The PDK used here is ASAP7 with modified .lib files: the timing, capacitance and power values were changed, while the .lef, .gds and wire RC files are unchanged. All results below are for the modified .lib, and differ from what the original PDK gives.

### config.mk
export PLATFORM = asap7
export DESIGN_NAME = ad_dly_tap_cal
export DESIGN_NICKNAME = d
export VERILOG_FILES = /design/src/rtl/ad_dly_tap_cal.sv
export SDC_FILE = /design/constraint.sdc
export NUM_CORES = 1
export LEC_CHECK = 0
export BC_NLDM_LIB_FILES = /design/modified/asap7sc7p5t_AO_RVT_FF_nldm_211120.lib /design/modified/asap7sc7p5t_INVBUF_RVT_FF_nldm_220122.lib /design/modified/asap7sc7p5t_OA_RVT_FF_nldm_211120.lib /design/modified/asap7sc7p5t_SIMPLE_RVT_FF_nldm_211120.lib /design/modified/asap7sc7p5t_SEQ_RVT_FF_nldm_220123.lib
export BUFFER_PORTS_ARGS = -buffer_cell BUFx4_ASAP7_75t_R
export CAP_MARGIN = 30
export CORE_MARGIN = 1.5
export CORE_UTILIZATION = 55
export CORNER = BC
export DETAILED_ROUTE_END_ITERATION = 10
export PLACE_DENSITY = 0.81
export SYNTH_ARGS = -nofsm -noshare
export SYNTH_HDL_FRONTEND = slang
export SYNTH_SLANG_ARGS = --single-unit
### constraint.sdc
# times in ps, capacitances in fF
create_clock -name dly_clk -period 480 [get_ports dly_clk]
set_input_delay 72 -clock dly_clk [delete_from_list [all_inputs] [get_ports dly_clk]]
set_output_delay 72 -clock dly_clk [all_outputs]
set_load 3 [all_outputs]
### src/rtl/ad_dly_tap_cal.sv
`timescale 1ns/1ps
// IDELAYE2 tap controller for the ADC capture lanes: default reload on re_sync,
// per-lane manual writes, and an eye scan that centres each lane in its widest window.
module ad_dly_tap_cal #(
  parameter int NUM_LANES  = 8,
  parameter int TAP_W      = 5,
  parameter int DEF_TAP    = 10,
  parameter int SETTLE_CYC = 16,
  parameter int SAMPLE_CYC = 64,
  localparam int LANE_W    = (NUM_LANES > 1) ? $clog2(NUM_LANES) : 1
) (
  input  logic                           dly_clk,
  input  logic                           rst_n,
  input  logic                           dly_rdy,
  input  logic                           re_sync_in,
  input  logic                           cal_start,
  input  logic                           man_wr,
  input  logic [LANE_W-1:0]              man_lane,
  input  logic [TAP_W-1:0]               man_tap,
  input  logic [NUM_LANES-1:0]           lane_ok,
  output logic [NUM_LANES*TAP_W-1:0]     tap_load,
  output logic [NUM_LANES-1:0]           ld,
  output logic                           busy,
  output logic                           cal_done,
  output logic [NUM_LANES-1:0]           cal_fail,
  output logic [NUM_LANES*(TAP_W+1)-1:0] win_len
);

  localparam logic [2:0] IDLE   = 3'd0;
  localparam logic [2:0] LOAD   = 3'd1;
  localparam logic [2:0] SETTLE = 3'd2;
  localparam logic [2:0] SAMPLE = 3'd3;
  localparam logic [2:0] EVAL   = 3'd4;
  localparam logic [2:0] CENTER = 3'd5;
  localparam logic [2:0] DONE   = 3'd6;

  localparam int CNT_MAX = (SETTLE_CYC > SAMPLE_CYC) ? SETTLE_CYC : SAMPLE_CYC;
  localparam int CNT_W   = $clog2(CNT_MAX + 1);
  localparam logic [CNT_W-1:0] SETTLE_LAST = CNT_W'(SETTLE_CYC - 1);
  localparam logic [CNT_W-1:0] SAMPLE_LAST = CNT_W'(SAMPLE_CYC - 1);
  localparam logic [CNT_W-1:0] CNT_ONE     = 1;
  localparam logic [TAP_W-1:0] DEF_TAP_V   = TAP_W'(DEF_TAP);
  localparam logic [TAP_W-1:0] TAP_ONE     = 1;
  localparam logic [TAP_W-1:0] TAP_MAX     = '1;
  localparam logic [TAP_W:0]   LEN_ONE     = 1;

  logic [2:0]           state;
  logic                 sync_d1, sync_d2;
  logic                 resync_edge;
  logic                 scanning;
  logic                 man_ok;
  logic [TAP_W-1:0]     t;
  logic [CNT_W-1:0]     cnt;
  logic [NUM_LANES-1:0] pass;
  logic [TAP_W:0]       run_len    [NUM_LANES];
  logic [TAP_W-1:0]     run_start  [NUM_LANES];
  logic [TAP_W:0]       best_len   [NUM_LANES];
  logic [TAP_W-1:0]     best_start [NUM_LANES];
  logic [TAP_W:0]       run_len_nx   [NUM_LANES];
  logic [TAP_W-1:0]     run_start_nx [NUM_LANES];

  // Floor centre of a window; the sum never exceeds the top tap, so the carry bit is dropped.
  function automatic logic [TAP_W-1:0] center_tap(input logic [TAP_W-1:0] start,
                                                  input logic [TAP_W:0]   len);
    logic [TAP_W:0] half;
    logic [TAP_W:0] sum;
    half = (len - LEN_ONE) >> 1;
    sum  = {1'b0, start} + half;
    return sum[TAP_W-1:0];
  endfunction

  assign resync_edge = sync_d1 & ~sync_d2;
  assign scanning    = (state != IDLE) && (state != DONE);
  assign man_ok      = man_wr && (int'(man_lane) < NUM_LANES);

  always_comb begin
    for (int i = 0; i < NUM_LANES; i++) begin
      run_len_nx[i]   = pass[i] ? (run_len[i] + LEN_ONE) : '0;
      run_start_nx[i] = (pass[i] && (run_len[i] == '0)) ? t : run_start[i];
    end
  end

  always_ff @(posedge dly_clk or negedge rst_n) begin
    if (!rst_n) begin
      sync_d1  <= 1'b0;
      sync_d2  <= 1'b0;
      state    <= IDLE;
      t        <= '0;
      cnt      <= '0;
      pass     <= '0;
      tap_load <= {NUM_LANES{DEF_TAP_V}};
      ld       <= '0;
      busy     <= 1'b0;
      cal_done <= 1'b0;
      cal_fail <= '0;
      win_len  <= '0;
      for (int i = 0; i < NUM_LANES; i++) begin
        run_len[i]    <= '0;
        run_start[i]  <= '0;
        best_len[i]   <= '0;
        best_start[i] <= '0;
      end
    end else begin
      sync_d1 <= re_sync_in;
      sync_d2 <= sync_d1;
      ld      <= '0;
      if (resync_edge && dly_rdy) begin
        tap_load <= {NUM_LANES{DEF_TAP_V}};
        ld       <= '1;
        busy     <= 1'b0;
        cal_done <= 1'b0;
        state    <= IDLE;
      end else if (scanning && !dly_rdy) begin
        // Lost reference mid-scan: taps stay where the sweep left them.
        busy     <= 1'b0;
        cal_done <= 1'b0;
        cal_fail <= '1;
        state    <= IDLE;
      end else begin
        case (state)
          IDLE: begin
            if (dly_rdy && cal_start) begin
              state    <= LOAD;
              busy     <= 1'b1;
              cal_done <= 1'b0;
              cal_fail <= '0;
              win_len  <= '0;
              t        <= '0;
              for (int i = 0; i < NUM_LANES; i++) begin
                run_len[i]    <= '0;
                run_start[i]  <= '0;
                best_len[i]   <= '0;
                best_start[i] <= '0;
              end
            end else if (dly_rdy && man_ok) begin
              tap_load[man_lane*TAP_W +: TAP_W] <= man_tap;
              ld[man_lane]                      <= 1'b1;
            end
          end
          LOAD: begin
            tap_load <= {NUM_LANES{t}};
            ld       <= '1;
            cnt      <= '0;
            state    <= SETTLE;
          end
          SETTLE: begin
            if (cnt == SETTLE_LAST) begin
              cnt   <= '0;
              pass  <= '1;
              state <= SAMPLE;
            end else begin
              cnt <= cnt + CNT_ONE;
            end
          end
          SAMPLE: begin
            pass <= pass & lane_ok;
            if (cnt == SAMPLE_LAST) begin
              cnt   <= '0;
              state <= EVAL;
            end else begin
              cnt <= cnt + CNT_ONE;
            end
          end
          EVAL: begin
            // Strict compare keeps the lowest-start window on ties.
            for (int i = 0; i < NUM_LANES; i++) begin
              run_len[i]   <= run_len_nx[i];
              run_start[i] <= run_start_nx[i];
              if (run_len_nx[i] > best_len[i]) begin
                best_len[i]   <= run_len_nx[i];
                best_start[i] <= run_start_nx[i];
              end
            end
            if (t == TAP_MAX) begin
              state <= CENTER;
            end else begin
              t     <= t + TAP_ONE;
              state <= LOAD;
            end
          end
          CENTER: begin
            for (int i = 0; i < NUM_LANES; i++) begin
              tap_load[i*TAP_W +: TAP_W] <= (best_len[i] == '0) ? DEF_TAP_V
                                            : center_tap(best_start[i], best_len[i]);
              cal_fail[i]                    <= (best_len[i] == '0);
              win_len[i*(TAP_W+1) +: TAP_W+1] <= best_len[i];
            end
            ld    <= '1;
            busy  <= 1'b0;
            state <= DONE;
          end
          DONE: begin
            cal_done <= 1'b1;
            busy     <= 1'b0;
            state    <= IDLE;
          end
          default: state <= IDLE;
        endcase
      end
    end
  end

endmodule

### asap7_excerpts/config.mk
# From asap7/config.mk (excerpt)
# A value set with ?= is a default, which the design's own settings replace.
export DONT_USE_CELLS          = *x1p*_ASAP7* *xp*_ASAP7*
export DONT_USE_CELLS          += SDF* ICG*
export IO_PLACER_H             ?= M4
export IO_PLACER_V             ?= M5
export MIN_ROUTING_LAYER       ?= M2
export MIN_CLK_ROUTING_LAYER   ?= M4
export MAX_ROUTING_LAYER       ?= M7
### asap7_excerpts/tech.lef
# From asap7/lef/asap7_tech_1x_201209.lef (excerpt)
LAYER M1
  TYPE ROUTING ;
  DIRECTION VERTICAL ;
  PITCH 0.036 ;
  WIDTH 0.018 ;
END M1
LAYER M2
  TYPE ROUTING ;
  DIRECTION HORIZONTAL ;
  WIDTH 0.018 ;
  PITCH 0.045 0.036 ;
END M2
LAYER M3
  TYPE ROUTING ;
  DIRECTION VERTICAL ;
  PITCH 0.036 ;
  WIDTH 0.018 ;
END M3
LAYER M4
  TYPE ROUTING ;
  DIRECTION HORIZONTAL ;
  PITCH 0.048 ;
  WIDTH 0.024 ;
END M4
LAYER M5
  TYPE ROUTING ;
  DIRECTION VERTICAL ;
  PITCH 0.048 ;
  WIDTH 0.024 ;
END M5
LAYER M6
  TYPE ROUTING ;
  DIRECTION HORIZONTAL ;
  PITCH 0.064 ;
  WIDTH 0.032 ;
END M6
LAYER M7
  TYPE ROUTING ;
  DIRECTION VERTICAL ;
  PITCH 0.064 ;
  WIDTH 0.032 ;
  TYPE ROUTING ;
  DIRECTION VERTICAL ;
END M7
# From asap7/lef/asap7sc7p5t_28_R_1x_220121a.lef (excerpt)
SITE asap7sc7p5t
  CLASS CORE ;
  SIZE 0.054 BY 0.270 ;
END asap7sc7p5t
### asap7_excerpts/setRC.tcl
# From asap7/setRC.tcl (excerpt)
# Resistance in kohm and capacitance in fF, per um of wire. Final timing uses extracted values instead.
set_layer_rc -layer M2 -resistance 4.62311E-02 -capacitance 1.84542E-01
set_layer_rc -layer M3 -resistance 3.63251E-02 -capacitance 1.53955E-01
set_layer_rc -layer M4 -resistance 2.03083E-02 -capacitance 1.89434E-01
set_layer_rc -layer M5 -resistance 1.93005E-02 -capacitance 1.71593E-01
set_layer_rc -layer M6 -resistance 1.18619E-02 -capacitance 1.76146E-01
set_layer_rc -layer M7 -resistance 1.25311E-02 -capacitance 1.47030E-01
set_wire_rc -signal -resistance 3.23151E-02 -capacitance 1.73323E-01
set_wire_rc -clock -resistance 5.13971E-02 -capacitance 1.44549E-01
### asap7_excerpts/modified/cells.lib
/* Modified .lib (not the original ASAP7 values) */
/* An excerpt, not the whole library; the values are the modified ones that the flow read. Cells:
   for some kinds of gate, the type with the most total area after synthesis of the first run. Some
   cells of the worst setup path after layout of the first run are included. Delay tables are given
   for some arcs of that path, cut to the rows and columns near its slews and loads. Where several
   tables fit an arc's edges, the slowest sets its delay; tables that set no delay on this path are
   left out. Further tables are examples, with their first few index points only. Units and nominal
   conditions, the same in each file, are given once. Everything else is left out. */
/* /design/modified/asap7sc7p5t_AO_RVT_FF_nldm_211120.lib (modified) */
library (asap7sc7p5t_AO_RVT_FF_nldm_211120) {
  delay_model : table_lookup;
  capacitive_load_unit (1,ff);
  leakage_power_unit : "1pW";
  time_unit : "1ps";
  voltage_unit : "1V";
  nom_voltage : 0.77;
  lu_table_template (delay_template_7x7_x1) {
    variable_1 : input_net_transition;
    variable_2 : total_output_net_capacitance;
  }
  power_lut_template (power_template_7x7_x1) {
    variable_1 : input_transition_time;
    variable_2 : total_output_net_capacitance;
  }
  cell (AO21x1_ASAP7_75t_R) {
    area : 0.08748;
    leakage_power () {
      value : 218.16;
    }
    pin (Y) {
      direction : output;
      function : "(A1 * A2) + (B)";
      timing () {
        related_pin : "A1";
        timing_sense : positive_unate;
        timing_type : combinational;
        cell_rise (delay_template_7x7_x1) {
          index_1 ("5, 10, 20");
          index_2 ("0.72, 1.44");
          values ( \
            "10.2136, 12.0977", \
            "10.9408, 12.8281", \
            "12.1449, 14.0667" \
          );
        }
      }
      internal_power () {
        related_pin : "B";
        when : "(!A1 * !A2)";
        rise_power (power_template_7x7_x1) {
          index_1 ("5, 10");
          index_2 ("0.72, 1.44");
          values ( \
            "0.0822116, 0.0860792", \
            "0.0782641, 0.0814466" \
          );
        }
      }
    }
    pin (A1) {
      direction : input;
      capacitance : 0.551807;
    }
    pin (A2) {
      direction : input;
      capacitance : 0.564414;
    }
    pin (B) {
      direction : input;
      capacitance : 0.564672;
    }
  }
}
/* /design/modified/asap7sc7p5t_INVBUF_RVT_FF_nldm_220122.lib (modified) */
library (asap7sc7p5t_INVBUF_RVT_FF_nldm_211120) {
  lu_table_template (delay_template_7x7_x1) {
    variable_1 : input_net_transition;
    variable_2 : total_output_net_capacitance;
  }
  cell (BUFx2_ASAP7_75t_R) {
    area : 0.0729;
    leakage_power () {
      value : 146.994;
    }
    pin (Y) {
      direction : output;
      function : "A";
      timing () {
        related_pin : "A";
        timing_sense : positive_unate;
        timing_type : combinational;
        cell_rise (delay_template_7x7_x1) {
          index_1 ("5, 10");
          index_2 ("1.44, 2.88, 5.76");
          values ( \
            "12.3197, 14.54, 18.477", \
            "13.8, 16.0146, 19.9541" \
          );
        }
      }
    }
    pin (A) {
      direction : input;
      capacitance : 0.519338;
    }
  }
  cell (INVx1_ASAP7_75t_R) {
    area : 0.04374;
    leakage_power () {
      value : 50.2289;
    }
    pin (Y) {
      direction : output;
      function : "!A";
      timing () {
        related_pin : "A";
        timing_sense : negative_unate;
        timing_type : combinational;
        cell_fall (delay_template_7x7_x1) {
          index_1 ("40, 80");
          index_2 ("0.72, 1.44");
          values ( \
            "9.81857, 13.6675", \
            "12.1864, 17.3513" \
          );
        }
      }
    }
    pin (A) {
      direction : input;
      capacitance : 0.526461;
    }
  }
}
/* /design/modified/asap7sc7p5t_OA_RVT_FF_nldm_211120.lib (modified) */
library (asap7sc7p5t_OA_RVT_FF_nldm_211120) {
  lu_table_template (delay_template_7x7_x1) {
    variable_1 : input_net_transition;
    variable_2 : total_output_net_capacitance;
  }
  cell (OA21x2_ASAP7_75t_R) {
    area : 0.10206;
    leakage_power () {
      value : 150.359;
    }
    pin (Y) {
      direction : output;
      function : "(A1 * B) + (A2 * B)";
      timing () {
        related_pin : "B";
        timing_sense : positive_unate;
        timing_type : combinational;
        when : "(A1 * A2)";
        cell_fall (delay_template_7x7_x1) {
          index_1 ("10, 20");
          index_2 ("1.44, 2.88");
          values ( \
            "15.9728, 18.2984", \
            "19.4278, 21.7956" \
          );
        }
      }
    }
    pin (A1) {
      direction : input;
      capacitance : 0.587439;
    }
    pin (A2) {
      direction : input;
      capacitance : 0.616065;
    }
    pin (B) {
      direction : input;
      capacitance : 0.604505;
    }
  }
}
/* /design/modified/asap7sc7p5t_SIMPLE_RVT_FF_nldm_211120.lib (modified) */
library (asap7sc7p5t_SIMPLE_RVT_FF_nldm_250407) {
  lu_table_template (delay_template_7x7) {
    variable_1 : input_net_transition;
    variable_2 : total_output_net_capacitance;
  }
  power_lut_template (power_template_7x7) {
    variable_1 : input_transition_time;
    variable_2 : total_output_net_capacitance;
  }
  cell (AND2x2_ASAP7_75t_R) {
    area : 0.08748;
    pin (Y) {
      direction : output;
      function : "(A * B)";
      timing () {
        related_pin : "B";
        timing_sense : positive_unate;
        timing_type : combinational;
        cell_rise (delay_template_7x7) {
          index_1 ("10, 20, 40");
          index_2 ("1.44, 2.88");
          values ( \
            "21.4499, 24.8006", \
            "25.0232, 28.3721", \
            "29.748, 33.1646" \
          );
        }
      }
    }
    pin (A) {
      direction : input;
      capacitance : 0.497664;
    }
    pin (B) {
      direction : input;
      capacitance : 0.50777;
    }
  }
  cell (AND3x1_ASAP7_75t_R) {
    area : 0.08748;
    cell_leakage_power : 156.692;
    leakage_power () {
      value : 156.692;
    }
    pin (Y) {
      direction : output;
      function : "(A * B * C)";
    }
    pin (A) {
      direction : input;
      capacitance : 0.574923;
    }
    pin (B) {
      direction : input;
      capacitance : 0.538953;
    }
    pin (C) {
      direction : input;
      capacitance : 0.567967;
    }
  }
  cell (FAx1_ASAP7_75t_R) {
    area : 0.20412;
    cell_leakage_power : 215.236;
    leakage_power () {
      value : 215.236;
    }
    pin (CON) {
      direction : output;
      function : "(!A * !B) + (!A * !CI) + (!B * !CI)";
      timing () {
        related_pin : "CI";
        timing_sense : negative_unate;
        timing_type : combinational;
        when : "(!A * B)";
        cell_rise (delay_template_7x7) {
          index_1 ("10, 20, 40");
          index_2 ("0.72, 1.44");
          values ( \
            "15.1982, 19.1837", \
            "18.3415, 22.3091", \
            "23.4984, 28.323" \
          );
        }
      }
    }
    pin (SN) {
      direction : output;
      function : "(A * B * !CI) + (A * !B * CI) + (!A * B * CI) + (!A * !B * !CI)";
    }
    pin (A) {
      direction : input;
      capacitance : 1.45073;
    }
    pin (B) {
      direction : input;
      capacitance : 1.59181;
    }
    pin (CI) {
      direction : input;
      capacitance : 1.17242;
    }
  }
  cell (NAND2x1_ASAP7_75t_R) {
    area : 0.08748;
    cell_leakage_power : 176.715;
    leakage_power () {
      value : 176.715;
    }
    pin (Y) {
      direction : output;
      function : "(!A) + (!B)";
      timing () {
        related_pin : "A";
        timing_sense : negative_unate;
        timing_type : combinational;
        cell_rise (delay_template_7x7) {
          index_1 ("5, 10, 20");
          index_2 ("0.72, 1.44, 2.88");
          values ( \
            "9.53858, 12.0014, 16.7886", \
            "11.5546, 14.0321, 18.852", \
            "15.122, 18.0698, 23.0797" \
          );
        }
      }
      internal_power () {
        related_pin : "B";
        rise_power (power_template_7x7) {
          index_1 ("5, 10");
          index_2 ("0.72, 1.44");
          values ( \
            "0.160575, 0.17556", \
            "0.146454, 0.159455" \
          );
        }
      }
    }
    pin (A) {
      direction : input;
      capacitance : 1.0574;
    }
    pin (B) {
      direction : input;
      capacitance : 1.05894;
    }
  }
  cell (NOR2x1_ASAP7_75t_R) {
    area : 0.08748;
    cell_leakage_power : 61.9284;
    leakage_power () {
      value : 61.9284;
    }
    pin (Y) {
      direction : output;
      function : "(!A * !B)";
      timing () {
        related_pin : "A";
        timing_sense : negative_unate;
        timing_type : combinational;
        cell_rise (delay_template_7x7) {
          index_1 ("5, 10");
          index_2 ("0.72, 1.44, 2.88");
          values ( \
            "5.90341, 7.54702, 10.7617", \
            "6.96379, 8.65986, 11.8906" \
          );
        }
      }
    }
    pin (A) {
      direction : input;
      capacitance : 1.15481;
    }
    pin (B) {
      direction : input;
      capacitance : 1.17044;
    }
  }
  cell (OR3x1_ASAP7_75t_R) {
    area : 0.08748;
    cell_leakage_power : 164.543;
    leakage_power () {
      value : 164.543;
    }
    pin (Y) {
      direction : output;
      function : "(A) + (B) + (C)";
    }
    pin (A) {
      direction : input;
      capacitance : 0.477197;
    }
    pin (B) {
      direction : input;
      capacitance : 0.447627;
    }
    pin (C) {
      direction : input;
      capacitance : 0.471776;
    }
  }
  cell (OR4x1_ASAP7_75t_R) {
    area : 0.10206;
    pin (Y) {
      direction : output;
      function : "(A) + (B) + (C) + (D)";
      timing () {
        related_pin : "D";
        timing_sense : positive_unate;
        timing_type : combinational;
        cell_fall (delay_template_7x7) {
          index_1 ("10, 20");
          index_2 ("0.72, 1.44");
          values ( \
            "33.1032, 36.7265", \
            "35.001, 38.6342" \
          );
        }
      }
    }
    pin (A) {
      direction : input;
      capacitance : 0.479559;
    }
    pin (B) {
      direction : input;
      capacitance : 0.447961;
    }
    pin (C) {
      direction : input;
      capacitance : 0.447004;
    }
    pin (D) {
      direction : input;
      capacitance : 0.460223;
    }
  }
  cell (TIEHIx1_ASAP7_75t_R) {
    area : 0.04374;
    cell_leakage_power : 1.49618;
    leakage_power () {
      value : 1.49618;
    }
    pin (H) {
      direction : output;
      function : "1";
    }
  }
  cell (XNOR2x2_ASAP7_75t_R) {
    area : 0.16038;
    cell_leakage_power : 219.198;
    leakage_power () {
      value : 219.198;
    }
    pin (Y) {
      direction : output;
      function : "(A * B) + (!A * !B)";
      timing () {
        related_pin : "B";
        timing_sense : negative_unate;
        timing_type : combinational;
        when : "!A";
        cell_fall (delay_template_7x7) {
          index_1 ("5, 10, 20, 40");
          index_2 ("1.44, 2.88");
          values ( \
            "33.6472, 37.2019", \
            "35.2913, 38.8391", \
            "37.9084, 41.458", \
            "41.5292, 45.0461" \
          );
        }
      }
    }
    pin (A) {
      direction : input;
      capacitance : 0.790035;
    }
    pin (B) {
      direction : input;
      capacitance : 0.740468;
    }
  }
}
/* /design/modified/asap7sc7p5t_SEQ_RVT_FF_nldm_220123.lib (modified) */
library (asap7sc7p5t_SEQ_RVT_FF_nldm_220123) {
  lu_table_template (delay_template_7x7) {
    variable_1 : input_net_transition;
    variable_2 : total_output_net_capacitance;
  }
  power_lut_template (passive_power_template_7x1) {
    variable_1 : input_transition_time;
  }
  cell (DFFASRHQNx1_ASAP7_75t_R) {
    area : 0.37908;
    leakage_power () {
      value : 289.82;
    }
    pin (QN) {
      direction : output;
      function : "IQN";
      timing () {
        related_pin : "CLK";
        timing_sense : non_unate;
        timing_type : rising_edge;
        cell_rise (delay_template_7x7) {
          index_1 ("10, 20");
          index_2 ("2.88, 5.76");
          values ( \
            "38.2667, 46.0075", \
            "40.4329, 48.1761" \
          );
        }
      }
    }
    pin (CLK) {
      direction : input;
      capacitance : 0.387427;
      internal_power () {
        when : "(!D * !RESETN * !SETN * !QN)";
        rise_power (passive_power_template_7x1) {
          index_1 ("5, 10, 20");
          values ( \
            "0.25422, 0.250542, 0.246979" \
          );
        }
      }
    }
    pin (D) {
      direction : input;
      capacitance : 0.48004;
    }
    pin (RESETN) {
      direction : input;
      capacitance : 0.61824;
    }
    pin (SETN) {
      direction : input;
      capacitance : 0.896634;
    }
    ff (IQN,IQNN) {
      clear : "!SETN";
      clocked_on : "CLK";
      next_state : "!D";
      preset : "!RESETN";
    }
  }
}
# results with the modified .lib
# --- Word-level counts from Yosys, hierarchy flattened ---
# Index checks and enable logic that the tools add are counted.
word_totals:
  input_bits: 22
  elab_cells: 264
  regBits: 307
  output_inout_bits: 106
op_classes:
  n_mux: 86
  n_mul: 1
  n_lt_le_gt_ge: 10
  reduce_logical: 61
  n_bitwise: 5
  shift: 2
  eq_ne: 28
  addsub: 27
ops:
  columns: ["op", "n"]
  rows:
  - ["one-hot mux 48 bit (2 select lines)", 3]
  - ["2-to-1 mux 40 bit", 5]
  - ["one-hot mux 40 bit (2 select lines)", 2]
  - ["2-to-1 mux 5 bit", 26]
  - ["one-hot mux 40 bit (3 select lines)", 1]
  - ["logical NOT 6 bit", 16]
  - ["2-to-1 mux 6 bit", 16]
  - ["2-to-1 mux 8 bit", 7]
  - ["adder 6 x 1 -> 6 bit, second input constant", 8]
  - ["> comparator 6 bit", 8]
  - ["2-to-1 mux 48 bit", 1]
  - ["one-hot mux 8 bit (2 select lines)", 3]
  - ["subtractor 6 x 1 -> 6 bit, second input constant", 8]
  - ["AND reduction 5 bit", 9]
  - ["adder 5 bit", 8]
  - ["bitwise mux 40 bit", 1]
  - ["variable shift 5 x 34 -> 40 bit, first input constant", 1]
  - ["indexed part select 5 x 34 -> 40 bit", 1]
  - ["negation 6 -> 34 bit", 1]
  - ["inequality test 2 bit, second input constant", 12]
  - ["one-hot mux 7 bit (3 select lines)", 1]
  - ["2-to-1 mux 3 bit", 6]
  - ["one-hot mux 3 bit (6 select lines)", 1]
  - ["AND reduction 4 bit", 4]
  - ["other kinds (30)", 71]

# --- Logic depth before layout (Yosys ltp) ---
# Gate-level depths: netlist of the first run.
logic_depth:
  word_depth: 9
  mapped_depth: 11
  ltp_nobuf: 11

# --- Worst setup path after synthesis of the first run ---
# OpenSTA, ideal clock, no wires.
synth_timing:
  path_type: "register to register"
  from: "register best_len[1] in the netlist's numbering"
  to: "register tap_load[38]"
  stages_incl_launch_ff: 12
  t_required_ps: 475.7
  slack_ps: 141.3
  setup_ps: 4.3
  t_arrival_ps: 334.4
  path_buffers: 0
  period_less_slack_ps: 338.7
  path_cell_list: "DFFASRHQNx1 AND2x2 XNOR2x2 FAx1 INVx1 FAx1 XNOR2x2 XNOR2x2 XNOR2x2 AND2x2 OR4x1 OA21x2"
synth_via:
  elab_chain_len: 6
  elab_cells_between_ends: 7
  classes_between: "2 x add/sub; 4 x mux; 1 x reduce/logical"
synth_rtl:
  columns: ["item", "line_no", "source"]
  rows:
  - ["start: declaration", "57", "logic [TAP_W:0] best_len [NUM_LANES];"]
  - ["start signal: indexed assignment", "170", "best_len[i] <= run_len_nx[i];"]
  - ["subtractor 6 x 1 -> 6 bit", "67", "half = (len - LEN_ONE) >> 1;"]
  - ["adder 5 bit", "68", "sum = {1'b0, start} + half;"]
  - ["2-to-1 mux 5 bit *", "183", "tap_load[i*TAP_W +: TAP_W] <= (best_len[i] == '0) ? DEF_TAP_V"]
  - ["one-hot mux 40 bit (3 select lines) *", "120", "case (state)"]
  - ["2-to-1 mux 40 bit *", "113", "end else if (scanning && !dly_rdy) begin"]
  - ["2-to-1 mux 40 bit *", "107", "if (resync_edge && dly_rdy) begin"]
  - ["end signal: assignment", "108", "tap_load <= {NUM_LANES{DEF_TAP_V}};"]
  - ["end signal: indexed assignment", "136", "tap_load[man_lane*TAP_W +: TAP_W] <= man_tap;"]
  - ["end signal: indexed assignment", "183", null]
  - ["end: declaration", "21", "output logic [NUM_LANES*TAP_W-1:0] tap_load,"]
# Mark *: on every way between the ends. The rest lies on a longest branch, timed or not. The select of a mux whose other input is x is not followed.
# A chain may end at the register's enable or synchronous reset.

# --- Final worst setup path of the first run ---
# Same ends and word-level chain as after synthesis.

# --- The excerpt's cells in the synthesized netlist of the first run ---
synth_cell_usage:
  columns: ["lib_cell", "n", "total_area_um2"]
  rows:
  - ["DFFASRHQNx1", 307, 116.378]
  - ["AO21x1", 176, 15.396]
  - ["NAND2x1", 160, 13.997]
  - ["INVx1", 265, 11.591]
  - ["OA21x2", 100, 10.206]
  - ["XNOR2x2", 62, 9.944]
  - ["AND3x1", 111, 9.710]
  - ["BUFx2", 133, 9.696]
  - ["NOR2x1", 80, 6.998]
  - ["AND2x2", 72, 6.299]
  - ["OR3x1", 72, 6.299]
  - ["FAx1", 16, 3.266]
  - ["OR4x1", 13, 1.327]
  - ["TIEHIx1", 1, 0.044]
  - ["other types (30)", 501, 62.082]
  - ["total", 2069, 283.231]

# --- Cell delays on the worst setup path of the routed design of the first run ---
# Extracted parasitics: loads include the wires, and delays are computed at the effective capacitance, not at the whole load.
layout_launch:
  path_type: "register to register"
  launch_clk_at_ps: 62.4
layout_path_arcs:
  columns: ["lib_cell", "arc", "edge_in_out", "wire_delay_in_ps", "in_slew_ps", "load_cap_fF", "arc_delay_ps"]
  rows:
  - ["DFFASRHQNx1", "CLK->QN", "rise->rise", 0.0, 11.6, 5.42, 45.2]
  - ["AND2x2", "B->Y", "rise->rise", 0.4, 34.5, 0.81, 27.0]
  - ["XNOR2x2", "B->Y", "rise->fall", 0.1, 9.6, 1.80, 36.0]
  - ["FAx1", "B->CON", "fall->rise", 0.2, 13.4, 5.12, 40.9]
  - ["INVx1", "A->Y", "rise->fall", 0.5, 75.2, 1.25, 15.6]
  - ["FAx1", "CI->CON", "fall->rise", 0.1, 21.1, 0.78, 19.0]
  - ["XNOR2x2", "B->Y", "rise->fall", 0.0, 28.2, 0.73, 37.6]
  - ["XNOR2x2", "B->Y", "fall->rise", 0.1, 9.6, 0.81, 28.3]
  - ["XNOR2x2", "B->Y", "rise->fall", 0.1, 10.7, 0.52, 33.2]
  - ["AND2x2", "B->Y", "fall->fall", 0.0, 8.6, 0.56, 18.4]
  - ["OR4x1", "D->Y", "fall->fall", 0.1, 11.3, 0.74, 33.4]
  - ["OA21x2", "B->Y", "fall->fall", 0.1, 13.1, 0.53, 15.6]
layout_capture:
  t_arrival_ps: 414.0
  t_required_ps: 535.7
  slack_ps: 121.7

# results with the modified .lib
==> run summary, run 1 <==
Post-cts resize count - 0
Period utilization - 74.6%
Worst Setup SP - best_len[1]$_DFFE_PN0P_
Final Net Count - 2440
Synth Instances - 2069
Hold Path Class - primary input to flip-flop
Worst-Margin Slew - 201 ps
Synth area leader - DFFASRHQNx1
CORE AREA - 508 um^2
Num CTS Buffers - 17
Main synth FF type - DFFASRHQNx1
Sequential area share after synthesis - 41.1%
Die height - 25.7 um
Slowest cell on the critical path - DFFASRHQNx1
Placed Cells - 2548
Sink Count - 307
Worst-path fanout max - 7
Drt wl/cell - 2.46 um
Kind of end point of the critical path - flip-flop
Fin Setup TNS - 0 ps
Starting DRT DRC Count - 666
# fillers - 2518
Vias in the first global route - 18.1k
Initial Util - 55.7%
Htree depth - 1
Largest family of logic cells by synthesized area - compound AO/OA/AOI/OAI gates
Synth Cell Area - 283 um^2
Core Rows - 83
RSZ-0062 raised after global routing - no
Static leakage - 306 nW
Max clock buf depth - 3
Status - finished clean
Seq cells post-synth - 307
Top post-synthesis cells by area - DFFASRHQNx1 (41%), AO21x1 (5.4%), NAND2x1 (4.9%)
Layout area overhead - 10.3%
Xor and xnor fraction of the mapped netlist area - 5.44%
Cell area power density - 12900 nW/um^2
Peak supply drop - 0.00416 V
Synth warn - 1
Crit path required time - 536 ps
Post-Route Skew - 5.46 ps
Post-Syn Area per Cell - 0.137 um^2
Startpoint types - flip-flop
CTS Hold Buffers Added - 0
Clock root cell - BUFx8
Fmax - 2.79 GHz
MaxCap Viol Count - 0
Clock slew at reported path FFs - 12 ps
Pin count of the biggest net entering global routing - 145
Post-layout min period - 358 ps
Post-synthesis simple-gate area fraction - 19.5%
Final antenna-violating net count - 0
Complex-gate fraction of the synthesized area - 24.3%
Setup CP Type - flip-flop to flip-flop
DRC - 0
Total Power - 4.03 mW
Hold Crit Start - re_sync_in
Final cell count without fillers - 2576
CP top delay family - XOR/XNOR gates
Top-area cell type share of the netlist area - 41.1%
RR Startpoint - best_len[1]$_DFFE_PN0P_
Share of post-route cells with drive strength above 1 - 23.5%
Unique masters post-synth - 44
Top Ports - 128
Detailed Place HPWL - 4.74 mm
Slew Viols, Final - 0
Fin Hold WS - 14.9 ps
Via count - 20.5k
Top-count cell post-synth - DFFASRHQNx1
Clock latency on the worst-skew pair - 62 ps
Chip Width - 25.7 um
Crit path arrival time - 414 ps
Post-synthesis adder-cell area fraction - 1.43%
Post-CTS Repair Setup Buffers - 0
Fraction of registers with async set or reset after synthesis - 100%
Final setup viols - 0
Max stage delay on crit path - 45 ps
Synth cell count leaders - DFFASRHQNx1 (307), INVx1 (265), AO21x1 (176)
Global route total overflow - 0
CP bufs+invs - 1
Vias/cell - 7.96
Cell mode on critical path - XNOR2x2
TritonRoute pass-1 iters - 4
First-pass GRT wire length - 9.75 mm
GR Util All Layers - 11.1%
PortBufs - 127
Routability cong. - 0.605
Relative slew margins - 37.3%
Ant. Diodes - 0
Drt total wl - 6.35 mm
CP Cell Sequence - AND2x2 -> XNOR2x2 -> FAx1 -> INVx1 -> FAx1 -> XNOR2x2 -> XNOR2x2 -> XNOR2x2 -> AND2x2 -> OR4x1 -> OA21x2
Die area - 660 um^2
CTS tree - built
Hold Vio Cnt, Final - 0
[state kept, by name, indices dropped and copies added, names as in the netlist, 3 cells and up]
| name | count |
|---|---|
| win_len | 48 |
| pass | 8 |
| ld | 8 |
| tap_load | 40 |
| cal_fail | 8 |
| state | 3 |
| run_start | 40 |
| cnt | 7 |
| run_len | 48 |
| t | 5 |
| best_len | 48 |
| best_start | 40 |
[worst register-to-register path, stage by stage, from the launching register on]
cell,delay (ps)
DFFASRHQNx1,45
AND2x2,27
XNOR2x2,36
FAx1,41
INVx1,16
FAx1,19
XNOR2x2,38
XNOR2x2,28
XNOR2x2,33
AND2x2,18
OR4x1,33
OA21x2,16
[per-layer routing]
metal / up-vias / GRT usage [%] / part of all wire, % / routed length [um]
M1: 7357 / - / - / -
M2: 11400 / 26.4 / 33 / 2110
M3: 1620 / 22.7 / 49 / 3130
M4: 163 / 3.12 / 15 / 923
M5: 2 / 2.21 / 2.8 / 178
M6: 0 / 0 / 0 / 0
M7: - / 0 / 0 / 0
[path summary, 6_finish.rpt]
check                                                 to  slack, ps  cells after the start
worst max-delay path            tap_load[38]$_DFFE_PN1P_        122                     11
worst min-delay path                   sync_d1$_DFF_PN0_         15                      1
worst max register to register  tap_load[38]$_DFFE_PN1P_        122                     11
worst min register to register         sync_d2$_DFF_PN0_         28                      1
max in group asynchronous        win_len[45]$_DFFE_PN0P_        291                      3
min in group asynchronous       tap_load[27]$_DFFE_PN0P_         19                      1
[where the power goes]
part / leakage [nW] / switching, mW / internal (mW)
Sequential: 49.9 / 0.341 / 0.849
Combinational: 246 / 1.41 / 0.929
Clock: 9.93 / 0.280 / 0.225
Total: 306 / 2.03 / 2.00
[cells by family after synthesis]
group	count (synthesis)
DFF	307
adders and majority gates	22
and+or+nand+nor	606
buffers and inverters	419
other	1
AOI/OAI and AO/OA	618
xor gates and xnor gates	96
[stage by stage]
stage	instance area (um^2)	utilization (%)	setup WS, ps
after global placement	306	60.2	130
after CTS	312	61.4	123
after global routing	312	61.5	113
after floorplan	297	-	141
final	312	61.5	122
after detailed placement	306	60.2	127
[cells in the final DEF, fill, tap and decap left out, types with 25 or more instances in the layout]
cell         instances
OA211x2             55
OR2x2               25
AO32x1              51
AND4x1              45
DFFASRHQNx1        307
XOR2x2              33
OAI21x1             80
NAND2x1            160
INVx1              265
BUFx4              126
AND3x1             111
AOI21x1             77
OR3x1               71
NOR2x1              80
OA21x2             100
AO21x1             176
AND2x2              72
XNOR2x2             62
TIEHIx1            307
[layout make-up]
cell class / count / area (um^2) / area share [%]
Multi-Input combinational cell: 1342 / 144 / 46.0
Tap cell: 166 / 4.84 / 1.55
Timing Repair Buffer: 156 / 16.0 / 5.11
Tie cell: 307 / 13.4 / 4.30
Clock inverter: 3 / 0.496 / 0.159
Clock buffer: 24 / 5.80 / 1.86
Sequential cell: 307 / 116 / 37.2
Inverter: 271 / 11.9 / 3.82
(Power assumes the default switching activity.)
==> run 2: changes to the inputs <==
- PLACE_DENSITY: 0.81 -> 0.84
- clock period: 480 -> 310 ps (I/O delays scaled with it)
# results with the modified .lib
==> run summary, run 2 (same netlist as run 1, synthesis figures left out) <==
Top Ports - 128 (unchanged)
Commonest non-fill, non-tap cells in the layout - DFFASRHQNx1 (307), TIEHIx1 (307), INVx1 (265), AO21x1 (176), NAND2x1 (160)
RR Startpoint - best_len[7]$_DFFE_PN0P_
Via count - 21.0k (+2.6%)
Pin count of the biggest net entering global routing - 97 (-33%)
CP bufs+invs - 1 (unchanged)
Clock root cell - BUFx8
CP top delay family - XOR/XNOR gates
Hold Vio Cnt, Final - 0 (unchanged)
Sink Count - 307 (unchanged)
Crit path required time - 366 ps (-170 ps)
Peak supply drop - 0.00922 V (+120%)
Cell area power density - 20300 nW/um^2 (+57%)
Share of post-route cells with drive strength above 1 - 26.0% (+2.5 points)
Relative slew margins - 39.7% (+2.4 points)
Global route total overflow - 0 (unchanged)
Worst Setup SP - best_len[7]$_DFFE_PN0P_
Failing checks - negative setup slack
Worst setup margin - -7.72 ps (-129 ps)
Slew Viols, Final - 0 (unchanged)
TritonRoute pass-1 iters - 4 (unchanged)
WP depth - 11 (unchanged)
Vias in the first global route - 18.5k (+2.0%)
DRC - 0 (unchanged)
Worst-Margin Slew - 193 ps (-7.72 ps)
Final cell count without fillers - 2657 (+3.1%)
Ant. Diodes - 0 (unchanged)
Period utilization - 102% (+28 points)
MaxCap Viol Count - 0 (unchanged)
Pre-CTS setup slack - -2.06 ps (-129 ps)
Area after DPL - 312 um^2 (+2.2%)
Post-layout min period - 318 ps (-40.5 ps)
Cell mode on critical path - XNOR2x2
Post-route cell area - 320 um^2 (+2.5%)
Worst-path fanout max - 3 (-4)
Max clock buf depth - 3 (unchanged)
Final Net Count - 2517 (+3.2%)
Drt total wl - 6.39 mm (+0.71%)
Fmax - 3.15 GHz (+13%)
Initial Util - 55.7% (unchanged)
Drt wl/cell - 2.41 um (-2.4%)
Setup CP Type - flip-flop to flip-flop
Starting DRT DRC Count - 568 (-15%)
Layout area overhead - 13.1%
R2R Path End - tap_load[33]$_DFFE_PN1P_
Final setup viols - 2 (+2)
Setup slack, reg-to-reg - -8 ps (-129 ps)
Die height - 25.7 um (unchanged)
Htree depth - 1 (unchanged)
Routability cong. - 0.589 (-2.6%)
First-pass GRT wire length - 9.91 mm (+1.7%)
Static leakage - 322 nW (+5.1%)
Hold Path Class - primary input to asynchronous set/reset pin
CTS tree - built
GR Util All Layers - 11.3% (+0.16 points)
Max stage delay on crit path - 38 ps (-8 ps)
Clock latency on the worst-skew pair - 63 ps (about the same)
Core Rows - 83 (unchanged)
Worst Reg-to-Reg Cells - 11 (unchanged)
Startpoint types - flip-flop
Routed wl M4 - 984 um (+6.6%)
Num CTS Buffers - 18 (+1)
PortBufs - 127 (unchanged)
Detailed Place HPWL - 4.85 mm (+2.3%)
Crit path arrival time - 374 ps (-40 ps)
CORE AREA - 508 um^2 (unchanged)
Slowest cell on the critical path - XNOR2x2
M3 WL - 3.16 mm (+0.77%)
Vias/cell - 7.92 (-0.55%)
Chip Width - 25.7 um (unchanged)
Post-Route Skew - 6.09 ps (+0.627 ps)
Total Power - 6.49 mW (+61%)
Die area - 660 um^2 (unchanged)
Clock slew at reported path FFs - 13 ps (about the same)
Fin Setup TNS - -9.11 ps (-9.11 ps)
CP Cell Sequence - AND2x2 -> XNOR2x2 -> FAx1 -> INVx1 -> FAx1 -> XNOR2x2 -> XNOR2x2 -> XNOR2x2 -> OA21x2 -> OR3x1 -> OA21x2
Status - finished, violations left
Placed Cells - 2618 (+2.7%)
Kind of end point of the critical path - flip-flop
Largest registers - best_len: 48 flops, run_len: 48 flops, win_len: 48 flops
Final antenna-violating net count - 0 (unchanged)
RSZ-0062 raised after global routing - yes
M2 WL - 2.05 mm (-2.8%)
==> run 2: what timing repair did <==
action,in CTS,in global routing
hold buffers,2,0
gates resized for setup,0,0
pin swaps,1,6
endpoints found under the setup margin,2,3
setup buffers,2,3
endpoints found under the hold margin,1,0
==> run 2: worst max path at each step <==
stage	end
floorplan	tap_load[38]$_DFFE_PN1P_
global placement	tap_load[38]$_DFFE_PN1P_
detailed placement	tap_load[33]$_DFFE_PN1P_
CTS	tap_load[33]$_DFFE_PN1P_
global route	tap_load[33]$_DFFE_PN1P_
finish	tap_load[33]$_DFFE_PN1P_
==> run 2: final cells by class <==
class | instances | area [um^2]
Timing Repair Buffer | 232 | 22.9
Sequential cell | 307 | 116
Tap cell | 166 | 4.84
Clock buffer | 26 | 6.56
Multi-Input combinational cell | 1342 | 144
Tie cell | 307 | 13.4
Clock inverter | 6 | 0.598
Fill cell | 2447 | 188
Inverter | 271 | 11.9
==> run 2: layer usage <==
| metal | part of all wire (%) | track usage (%) |
|---|---|---|
| M7 | 0 | 0.0168 |
| M6 | 0.016 | 0 |
| M5 | 3.1 | 2.38 |
| M4 | 15 | 2.96 |
| M3 | 49 | 23.1 |
| M2 | 32 | 26.9 |
==> run 2: through the flow <==
step	hold slack (ps)	util, %
final	2.48	63.0
after global routing	1.65	63.0
after CTS	0.431	63.0
after detailed placement	28.1	61.5
after global placement	28.3	61.5
after floorplan	25.9	-
==> run 2: worst reg2reg max path, stage by stage (launching register included) <==
cell and delay [ps]:
DFFASRHQNx1 36, AND2x2 22, XNOR2x2 36, FAx1 20, INVx1 15, FAx1 19, XNOR2x2 38, XNOR2x2 28
XNOR2x2 34, OA21x2 20, OR3x1 26, OA21x2 16
==> run 2: power by group <==
part | switching [mW] | internal [mW] | total (mW)
Sequential | 0.448 | 1.31 | 1.76
Combinational | 2.32 | 1.55 | 3.87
Clock | 0.458 | 0.398 | 0.855
Total | 3.22 | 3.27 | 6.49
==> run 3: changes to the inputs <==
- CORE_MARGIN: 1.5 -> 1
# results with the modified .lib
==> run summary, run 3 (same netlist as run 1, synthesis figures left out) <==
Status - finished, violations left
Failing checks - negative setup slack
Crit path required time - 366 ps (about the same)
Via count - 21.1k (+0.18%)
Drt wl/cell - 2.42 um (+0.64%)
Relative slew margins - 56.7% (+17 points)
Die area - 610 um^2 (-7.6%)
Kind of end point of the critical path - flip-flop
Static leakage - 321 nW (-0.17%)
Die height - 24.7 um (-3.9%)
Crit path arrival time - 372 ps (-2 ps)
Clock latency on the worst-skew pair - 63 ps (about the same)
Period utilization - 102% (-0.52 points)
Clock slew at reported path FFs - 14 ps (about the same)
Cell mode on critical path - XNOR2x2
Multi-input logic area - 144 um^2 (unchanged)
Storage element area - 116 um^2 (unchanged)
Worst-Margin Slew - 139 ps (-54.3 ps)
Setup CP Type - flip-flop to flip-flop
WP depth - 11 (unchanged)
Final setup viols - 2 (unchanged)
TritonRoute pass-1 iters - 4 (unchanged)
Starting DRT DRC Count - 641 (+13%)
Fin util - 63.1% (+0.099 points)
Commonest non-fill, non-tap cells in the layout - DFFASRHQNx1 (307), TIEHIx1 (307), INVx1 (265), AO21x1 (176), NAND2x1 (160)
Post-Route Skew - 5.74 ps (-0.350 ps)
Fin Hold WS - 4.31 ps (+1.84 ps)
Htree depth - 1 (unchanged)
MaxCap Viol Count - 0 (unchanged)
Hold Path Class - primary input to flip-flop
CTS tree - built
First-pass GRT wire length - 9.94 mm (+0.22%)
Max stage delay on crit path - 39 ps (about the same)
Slowest cell on the critical path - XNOR2x2
CP Cell Sequence - AND2x2 -> XNOR2x2 -> FAx1 -> INVx1 -> FAx1 -> XNOR2x2 -> XNOR2x2 -> XNOR2x2 -> OA21x2 -> OR3x1 -> OA21x2
GR Util All Layers - 12.5% (+1.2 points)
Sink Count - 307 (unchanged)
Core Rows - 83 (unchanged)
Largest registers - best_len: 48 flops, run_len: 48 flops, win_len: 48 flops
Startpoint types - flip-flop
Top Ports - 128 (unchanged)
DRC - 0 (unchanged)
Hold Vio Cnt, Final - 0 (unchanged)
CORE AREA - 507 um^2 (-0.24%)
CP bufs+invs - 1 (unchanged)
PortBufs - 127 (unchanged)
Max clock buf depth - 3 (unchanged)
Post-layout min period - 316 ps (-1.60 ps)
Worst-path fanout max - 3 (unchanged)
Cell area power density - 20100 nW/um^2 (-0.91%)
Pin count of the biggest net entering global routing - 90 (-7.2%)
Final antenna-violating net count - 0 (unchanged)
Slew Viols, Final - 0 (unchanged)
Ant. Diodes - 0 (unchanged)
Worst Reg-to-Reg Cells - 11 (unchanged)
Vias in the first global route - 18.6k (+0.37%)
Fmax - 3.16 GHz (+0.51%)
Routability cong. - 0.600 (+1.8%)
# fillers - 2426 (-0.86%)
RSZ-0062 raised after global routing - yes
Peak supply drop - 0.00794 V (-14%)
Share of post-route cells with drive strength above 1 - 26.0% (-0.059 points)
Layout area overhead - 13.0% (about the same)
CP top delay family - XOR/XNOR gates
Worst Hold Depth - 3
Initial Util - 55.9% (+0.13 points)
Vias/cell - 7.94 (+0.26%)
Chip Width - 24.7 um (-3.9%)
Detailed Place HPWL - 4.82 mm (-0.68%)
Clock root cell - BUFx8
Global route total overflow - 0 (unchanged)
Final Net Count - 2520 (+0.12%)
Worst setup margin - -6.12 ps (+1.60 ps)
Drt total wl - 6.43 mm (+0.56%)
Num CTS Buffers - 18 (unchanged)
==> run 3: power by group <==
group          internal [mW]  switching, mW
combinational           1.54           2.30
clock                  0.381          0.445
sequential              1.31          0.445
total                   3.23           3.19
==> run 3: path summary, 6_finish.rpt <==
kind                                          from                  endpoint  slack [ps]
setup / recovery           best_len[6]$_DFFE_PN0P_  tap_load[33]$_DFFE_PN1P_          -6
hold reg to reg                  sync_d1$_DFF_PN0_         sync_d2$_DFF_PN0_          30
min in group asynchronous                    rst_n    run_len[6]$_DFFE_PN0P_          12
max in group asynchronous                    rst_n  tap_load[21]$_DFFE_PN1P_         198
setup reg to reg           best_len[6]$_DFFE_PN0P_  tap_load[33]$_DFFE_PN1P_          -6
hold / removal                          lane_ok[5]       pass[5]$_DFFE_PN0P_           4
==> run 3: final cells by class <==
type,instances,share of cell area [%]
clock buffer,23,1.95
clock inverter,4,0.187
inverter,271,3.73
multi-input combinational,1342,44.9
sequential,307,36.4
tap,166,1.51
tie,307,4.20
timing repair buffer,235,7.17
==> run 3: worst register-to-register path, delay by kind of cell, from the launching register on <==
| kind | cells | stage delay [ps] |
|---|---|---|
| AO/OA/AOI/OAI | 2 | 35 |
| XOR/XNOR | 4 | 138 |
| adder cells (fa/ha/maj) | 2 | 39 |
| buffers and inverters | 1 | 14 |
| flip-flops | 1 | 36 |
| AND/OR/NAND/NOR | 2 | 48 |
==> run 3: repair_timing <==
item                                    4_1_cts  5_1_grt
endpoints found under the setup margin        2        5
hold endpoints to repair                     20        0
pin swaps                                     1        3
resized for setup                             0        0
setup buffers                                 0        5
hold buffers                                  5        0
==> run 3: per-layer routing <==
metal  global-route usage [%]  up-vias  routed length, um
M1                          -     7518                  -
M2                       29.5    11500               2010
M3                       25.9     1847               3210
M4                       3.28      167               1030
M5                       2.25        0                175
M6                          0        0                  0
M7                          0        -                  0
==> run 3: stage by stage <==
step	setup WS [ps]	cell area [um^2]	TNS (ps)	std cells	power, mW
global placement	1.39	312	0	2618	5.48
detailed placement	-4.01	312	-4.06	2618	5.56
floorplan	-25.6	297	-42.0	2375	4.86
finish	-6.12	320	-8.43	2655	6.43
CTS	-8.60	320	-9.45	2650	6.38
global route	-16.1	320	-30.0	2655	6.67
